## config.mk

```make
export PLATFORM = ihp-sg13g2
export DESIGN_NAME = pc_fetch_unit_flat
export DESIGN_NICKNAME = d
export VERILOG_FILES = /design/src/rtl/fetch_pkg.sv /design/src/rtl/pc_fetch_unit_if.sv /design/src/rtl/pc_fetch_unit.sv /design/src/flat_wrapper.sv
export SDC_FILE = /design/constraint.sdc
export NUM_CORES = 1
export LEC_CHECK = 0
export BUFFER_PORTS_ARGS = -buffer_cell sg13g2_buf_2
export CAP_MARGIN = 20
export CORE_UTILIZATION = 48
export CTS_BUF_LIST = sg13g2_buf_8 sg13g2_buf_16
export CTS_CLUSTER_SIZE = 7
export DETAILED_ROUTE_END_ITERATION = 8
export GPL_TIMING_DRIVEN = 0
export PLACE_DENSITY = 0.78
export SETUP_SLACK_MARGIN = 0.3
export SYNTH_ARGS = -nofsm -noshare
export SYNTH_HDL_FRONTEND = slang
export SYNTH_SLANG_ARGS = --single-unit
```

## constraint.sdc

```tcl
create_clock -name clk -period 1.2 [get_ports clk]
set_input_delay 0 -clock clk [delete_from_list [all_inputs] [get_ports clk]]
set_output_delay 0 -clock clk [all_outputs]
set_load 0.01 [all_outputs]
```

## src/rtl/fetch_pkg.sv

```systemverilog
// Shared definitions for the program-counter / instruction-fetch stage.
//   fetch_state_t : fetch FSM states (IDLE, BUSY, DROP)
//   INSTR_BYTES   : PC increment per sequential fetch
//   NOP_INSTR     : instruction word shown by the output buffer after reset
package fetch_pkg;

    typedef enum logic [1:0] {
        IDLE = 2'd0,
        BUSY = 2'd1,
        DROP = 2'd2
    } fetch_state_t;

    localparam int unsigned INSTR_BYTES = 4;
    localparam logic [31:0] NOP_INSTR   = 32'h0000_0013;

endpackage

```

## src/rtl/pc_fetch_unit_if.sv

```systemverilog
// Fetch-stage bus bundle: instruction-memory req/ack channel plus the
// valid/ready channel towards decode.
//   master : fetch unit side (drives imem_req/imem_addr, if_valid/if_pc/if_instr)
//   slave  : memory / decode side (drives imem_ack/imem_data, if_ready)
interface pc_fetch_unit_if #(
    parameter int unsigned WordSize = 32
);
    logic                imem_req;
    logic [WordSize-1:0] imem_addr;
    logic                imem_ack;
    logic [WordSize-1:0] imem_data;
    logic                if_valid;
    logic                if_ready;
    logic [WordSize-1:0] if_pc;
    logic [WordSize-1:0] if_instr;

    modport master (
        output imem_req, imem_addr, if_valid, if_pc, if_instr,
        input  imem_ack, imem_data, if_ready
    );

    modport slave (
        input  imem_req, imem_addr, if_valid, if_pc, if_instr,
        output imem_ack, imem_data, if_ready
    );
endinterface

```

## src/rtl/pc_fetch_unit.sv

```systemverilog
// Program-counter and instruction-fetch stage.
// Owns the fetch PC, issues requests to instruction memory over a req/ack
// handshake and presents {pc, instr} to decode through a single-entry
// valid/ready buffer. Redirects come from the downstream branch address
// calculator and take priority over ack and stall.
// Ports:
//   clk, rstn     : clock, asynchronous active-low reset
//   stall         : hazard stall, blocks starting a new fetch
//   branch_taken  : redirect strobe; branch_addr is the target
//   bus (master)  : imem_req/imem_addr/imem_ack/imem_data and
//                   if_valid/if_ready/if_pc/if_instr
//   misalign_err  : sticky misaligned-redirect flag
// Build option: FETCH_MISALIGN_CHECK_EN enables redirect alignment checking
// (target forced to word alignment, misalign_err set). Without it the target
// is used as-is and misalign_err is tied low.
module pc_fetch_unit
    import fetch_pkg::*;
#(
    parameter int unsigned         WordSize    = 32,
    parameter logic [WordSize-1:0] ResetVector = '0
) (
    input  logic                clk,
    input  logic                rstn,
    input  logic                stall,
    input  logic                branch_taken,
    input  logic [WordSize-1:0] branch_addr,
    pc_fetch_unit_if.master     bus,
    output logic                misalign_err
);

    fetch_state_t        state_q, state_d;
    logic [WordSize-1:0] pc_q, pc_d;
    logic [WordSize-1:0] addr_q, addr_d;
    logic                valid_q, valid_d;
    logic [WordSize-1:0] if_pc_q, if_pc_d;
    logic [WordSize-1:0] if_instr_q, if_instr_d;
    logic [WordSize-1:0] redirect_pc;
    logic                room;

`ifdef FETCH_MISALIGN_CHECK_EN
    logic misalign_q;

    assign redirect_pc = {branch_addr[WordSize-1:2], 2'b00};

    // Every branch_taken is applied as a redirect in all states.
    always_ff @(posedge clk or negedge rstn) begin
        if (!rstn) begin
            misalign_q <= 1'b0;
        end else if (branch_taken && (branch_addr[1:0] != 2'b00)) begin
            misalign_q <= 1'b1;
        end
    end

    assign misalign_err = misalign_q;
`else
    assign redirect_pc  = branch_addr;
    assign misalign_err = 1'b0;
`endif

    // A fetch may start only when its result will have somewhere to land.
    assign room = !valid_q || bus.if_ready;

    always_comb begin
        state_d    = state_q;
        pc_d       = pc_q;
        addr_d     = addr_q;
        if_pc_d    = if_pc_q;
        if_instr_d = if_instr_q;
        // Buffer drains when decode takes it; overridden by load/flush below.
        valid_d    = valid_q && !bus.if_ready;

        unique case (state_q)
            IDLE: begin
                if (branch_taken) begin
                    pc_d    = redirect_pc;
                    valid_d = 1'b0;
                end else if (room && !stall) begin
                    addr_d  = pc_q;
                    state_d = BUSY;
                end
            end
            BUSY: begin
                if (branch_taken) begin
                    pc_d    = redirect_pc;
                    valid_d = 1'b0;
                    // Without ack the request is still in flight and its data is stale.
                    state_d = bus.imem_ack ? IDLE : DROP;
                end else if (bus.imem_ack) begin
                    if_pc_d    = addr_q;
                    if_instr_d = bus.imem_data;
                    valid_d    = 1'b1;
                    pc_d       = pc_q + WordSize'(INSTR_BYTES);
                    state_d    = IDLE;
                end
            end
            DROP: begin
                if (branch_taken) begin
                    pc_d    = redirect_pc;
                    valid_d = 1'b0;
                end
                if (bus.imem_ack) begin
                    state_d = IDLE;
                end
            end
            default: begin
                state_d = IDLE;
            end
        endcase
    end

    always_ff @(posedge clk or negedge rstn) begin
        if (!rstn) begin
            state_q    <= IDLE;
            pc_q       <= ResetVector;
            addr_q     <= '0;
            valid_q    <= 1'b0;
            if_pc_q    <= '0;
            if_instr_q <= WordSize'(NOP_INSTR);
        end else begin
            state_q    <= state_d;
            pc_q       <= pc_d;
            addr_q     <= addr_d;
            valid_q    <= valid_d;
            if_pc_q    <= if_pc_d;
            if_instr_q <= if_instr_d;
        end
    end

    assign bus.imem_req  = (state_q == BUSY) || (state_q == DROP);
    assign bus.imem_addr = addr_q;
    assign bus.if_valid  = valid_q;
    assign bus.if_pc     = if_pc_q;
    assign bus.if_instr  = if_instr_q;

endmodule
```

## src/flat_wrapper.sv

```systemverilog
// flat-port wrapper written by rule: the top's interface ports become plain ports
module pc_fetch_unit_flat import fetch_pkg::*;
#(
    parameter int unsigned         WordSize    = 32,
    parameter logic [WordSize-1:0] ResetVector = '0
)
  (clk, rstn, stall, branch_taken, branch_addr, misalign_err, bus_imem_req, bus_imem_addr, bus_if_valid, bus_if_pc, bus_if_instr, bus_imem_ack, bus_imem_data, bus_if_ready);
  pc_fetch_unit_if #(.WordSize(WordSize)) bus_i ();
  input  logic clk;
  input  logic rstn;
  input  logic stall;
  input  logic branch_taken;
  input  logic [WordSize-1:0] branch_addr;
  output logic misalign_err;
  output wire logic [$bits(bus_i.imem_req)-1:0] bus_imem_req;
  output wire logic [$bits(bus_i.imem_addr)-1:0] bus_imem_addr;
  output wire logic [$bits(bus_i.if_valid)-1:0] bus_if_valid;
  output wire logic [$bits(bus_i.if_pc)-1:0] bus_if_pc;
  output wire logic [$bits(bus_i.if_instr)-1:0] bus_if_instr;
  input wire logic [$bits(bus_i.imem_ack)-1:0] bus_imem_ack;
  input wire logic [$bits(bus_i.imem_data)-1:0] bus_imem_data;
  input wire logic [$bits(bus_i.if_ready)-1:0] bus_if_ready;
  assign bus_imem_req = bus_i.imem_req;
  assign bus_imem_addr = bus_i.imem_addr;
  assign bus_if_valid = bus_i.if_valid;
  assign bus_if_pc = bus_i.if_pc;
  assign bus_if_instr = bus_i.if_instr;
  assign bus_i.imem_ack = bus_imem_ack;
  assign bus_i.imem_data = bus_imem_data;
  assign bus_i.if_ready = bus_if_ready;
  pc_fetch_unit #(.WordSize(WordSize), .ResetVector(ResetVector)) u_core (.clk(clk), .rstn(rstn), .stall(stall), .branch_taken(branch_taken), .branch_addr(branch_addr), .bus(bus_i), .misalign_err(misalign_err));
endmodule
```

==> PnR_summary.wiki <==
{| class="wikitable"
! Metric !! Value
|-
| Pin count of the biggest net entering global routing || 17
|-
| Final net count || 991
|-
| Fraction of layout instances using a drive strength above 1 || 39.3%
|-
| Placeable core area || 22000 um^2
|-
| Depth of the worst register-to-register path || 9
|-
| Final worst-path cycle share || 119%
|-
| Total non-filler cell area in the finished layout || 18200 um^2
|-
| Tap cell count || 0
|-
| Switching share of total power || 21.7%
|-
| Gate Count Post-Synth || 509
|-
| Total congestion overflow || 0
|-
| ANT nets after route || 0
|-
| Total half-perimeter wirelength after legalization and detailed placement || 19800 um
|-
| Routability congestion estimate from global placement || 0.539
|-
| Internal Dissipation || 13.7 mW
|-
| Outcome || finished with violations
|-
| DIE HEIGHT || 185 um
|-
| Min-Delay Startpoint || bus_if_ready
|-
| Final setup fails || 25
|-
| Normalized max-slew margin || 89.5%
|-
| Setup repair after global routing missed its margin || yes
|-
| Type of the worst min-delay path || in -> reg
|-
| Number of distinct library cells after synthesis || 36
|-
| Combined area of all synthesized cells || 10700 um^2
|-
| Die Area || 34100 um^2
|-
| Maximum vdd ir drop || 34600 uV
|-
| Areal power density over the cells || 964 nW/um^2
|-
| H-tree levels || 5
|-
| Routed wl Metal4 || 2770 um
|-
| Most area-hungry cell type in the Yosys netlist || dfrbpq_1
|-
| Violated checks || negative hold slack, max-fanout violations, negative setup slack
|-
| Register-to-register path setup slack || -0.22 ns
|-
| Number of primary I/O pins || 169
|-
| Clock Pin Slew Worst Setup and Hold Paths || 0.02 ns
|-
| Total CTS buffers || 49
|-
| Area added between synthesis and finish || 69.0%
|-
| CTS tree || built
|-
| Total count of max-transition violations in the final report || 0
|-
| R2R Path Start || u_core.pc_q[2]
|-
| Top fanout value on the critical path || 4
|-
| Total number of placement rows || 39
|-
| Number of global-route vias before repair || 5916
|-
| Utilization after layout || 82.5%
|-
| Post-route DRC violation count || 0
|-
| Filler Cells Inserted || 635
|-
| Pins over their fanout limit || 1
|-
| Required time at the endpoint of the critical path || 1.44 ns
|-
| Detailed-routed wire length on Metal3 || 13000 um
|-
| Area post-placement || 12900 um^2
|-
| Final Hold Slack || -0.0736 ns
|-
| Clock network latency to the later pin of the worst-skew pair || 0.38 ns
|-
| Initial DRT Pass Iterations || 4
|-
| Clk buf depth || 3
|-
| Clock power share || 32.1%
|-
| Leakage component of the power || 490 nW
|-
| Category of the most critical setup path || reg -> reg
|-
| PnR worst setup slack || -0.224 ns
|-
| Num Clock Sinks || 131
|-
| Crit path capture type || flip-flop
|-
| Fraction of post-synthesis cell area in the top cell type by area || 59.7%
|-
| Yosys synthesis warning count || 1
|-
| Count of buffers inserted at the top-level ports || 167
|-
| Share of synthesized area occupied by flip-flops and latches || 59.7%
|-
| First-pass GRT wire length || 45700 um
|-
| Reported net switching power || 3.79 mW
|-
| Via count || 5926
|-
| Sort of element at the start of the critical path || flip-flop
|-
| Worst hold stages || 3
|-
| Comb power frac || 20.0%
|-
| Total of max-cap violations || 0
|-
| Post-placement worst setup slack || -0.467 ns
|-
| Antenna diode count || 0
|-
| Commonest cells after routing, fill and taps aside || buf_2 (180), dfrbpq_1 (124), mux2_1 (84)
|-
| Post-detailed-routing wire length || 32900 um
|-
| Most frequently used flop master after synthesis || dfrbpq_1
|-
| Global-route total usage across every layer || 12.0%
|-
| Antenna violations before repair || 0
|-
| Setup skew after layout || 0.0173 ns
|-
| Minimum period implied by the final worst setup slack || 1.42 ns
|-
| Synthesized area per cell || 21.1 um^2
|-
| Final hold violations || 1
|-
| Critical register-to-register path endpoint || u_core.pc_q[22]
|-
| Slew at the pin closest to its max-slew limit || 0.262 ns
|-
| Sum of routed wire segments on Metal2 || 17000 um
|-
| Die extent in x || 185 um
|-
| Vias per cell || 6.42
|-
| Total Negative Setup Slacks || -3.65 ns
|-
| Most frequent standard cell in the layout excluding fill and tap cells || buf_2
|-
| Routed length per instance || 35.6 um
|-
| Net count after synthesis || 579
|-
| Number of flip-flops and latches in the synthesized netlist || 131
|-
| Post-CTS Hold Fix Bufs || 66
|-
| Largest cells by area after synthesis || dfrbpq_1 (60%), mux2_1 (14%), o21ai_1 (4.1%)
|-
| Part of the total power dissipated in sequential elements || 47.9%
|-
| End point of the worst hold path || u_core.bus.if_valid
|-
| Initial standard-cell utilization of the core || 48.8%
|-
| Initial detailed-routing violation count || 404
|-
| Endpoint arrival time on the critical path || 1.67 ns
|-
| Clock root buffer || buf_8
|-
| Max Clk Rate || 702 MHz
|}
## layout make-up
class | instances | area (um^2) | area share, %
Sequential cell | 131 | 6430 | 35.4
Timing Repair Buffer | 361 | 5020 | 27.6
Multi-Input combinational cell | 317 | 3900 | 21.5
Clock buffer | 49 | 1500 | 8.28
Buffer | 40 | 1160 | 6.41
Inverter | 20 | 123 | 0.679
Clock inverter | 4 | 21.8 | 0.120
Tie cell | 1 | 7.26 | 0.0400
## cell usage after synthesis (9+ instances only)
cell	n
nor2_1	24
nand2b_1	9
a22oi_1	10
nand3_1	24
nand4_1	14
inv_1	19
buf_1	24
o21ai_1	49
nand2_1	30
mux2_1	84
a21oi_1	22
dfrbpq_1	131
## worst max path at each step
stage,cells after the start,endpoint,startpoint,slack [ns]
5_1_grt,8,u_core.pc_q[16],u_core.pc_q[2],-0.28
2_1_floorplan,8,u_core.pc_q[26],u_core.pc_q[2],-0.02
4_1_cts,8,u_core.pc_q[16],u_core.pc_q[2],-0.12
3_5_place_dp,9,u_core.bus.imem_addr[28],u_core.state_q[0],-0.47
3_3_place_gp,1,u_core.bus.if_instr[2],rstn,-0.59
6_report,9,u_core.pc_q[22],u_core.pc_q[2],-0.22
## worst max-delay path: stages (launching register included)
cell	delay, ns
dfrbpq_2	0.20
buf_16	0.07
nand4_1	0.13
buf_4	0.12
buf_1	0.08
nor4_2	0.18
buf_1	0.12
nand3_1	0.14
or4_1	0.20
nand4_1	0.05
## cell families (layout without fill, tap and decap cells)
family	Yosys count	count (layout)	synth area share [%]
compound gates	92	92	8.37
xor+xnor	1	1	0.135
buf+inv	60	474	5.33
flops	131	131	59.7
mux	84	84	14.2
other cells	1	1	0.0675
simple gates	140	140	12.2
## layer usage
layer   share of wire (%)  GRT usage (%)
Metal3                 40           17.2
Metal4                8.4           1.11
Metal2                 52           31.1
Metal5               0.26              0
## timing repair
action	CTS	global route
gates resized for setup	158	64
endpoints found under the setup margin	130	131
cloned	0	0
setup buffers	42	36
pin swaps	44	35
endpoints found under the hold margin	67	1
## per-stage QoR
| step | power (mW) | instances | hold WS [ns] |
|---|---|---|---|
| global route | 18.1 | 923 | -0.0740 |
| finish | 17.5 | 923 | -0.0736 |
| global placement | 11.0 | 676 | 0.144 |
| CTS | 17.2 | 887 | -0.133 |
| floorplan | 9.57 | 509 | 0.0527 |
| detailed placement | 11.1 | 726 | 0.146 |
## state kept, by name, indices dropped and copies added, names as in the netlist
name / count
u_core.bus.if_valid: 1
u_core.bus.if_instr: 32
u_core.bus.if_pc: 32
u_core.state_q: 2
u_core.pc_q: 32
u_core.bus.imem_addr: 32
## power groups by stage
stage	Clock, mW	Sequential (mW)	Combinational, mW
final	5.62	8.39	3.50
after global routing	5.86	8.51	3.73
after CTS	5.60	8.34	3.23
after detailed placement	0	8.36	2.76
after global placement	0	8.31	2.66
after floorplan	0	8.46	1.11
Note: power is estimated with default switching activity, not from simulation.
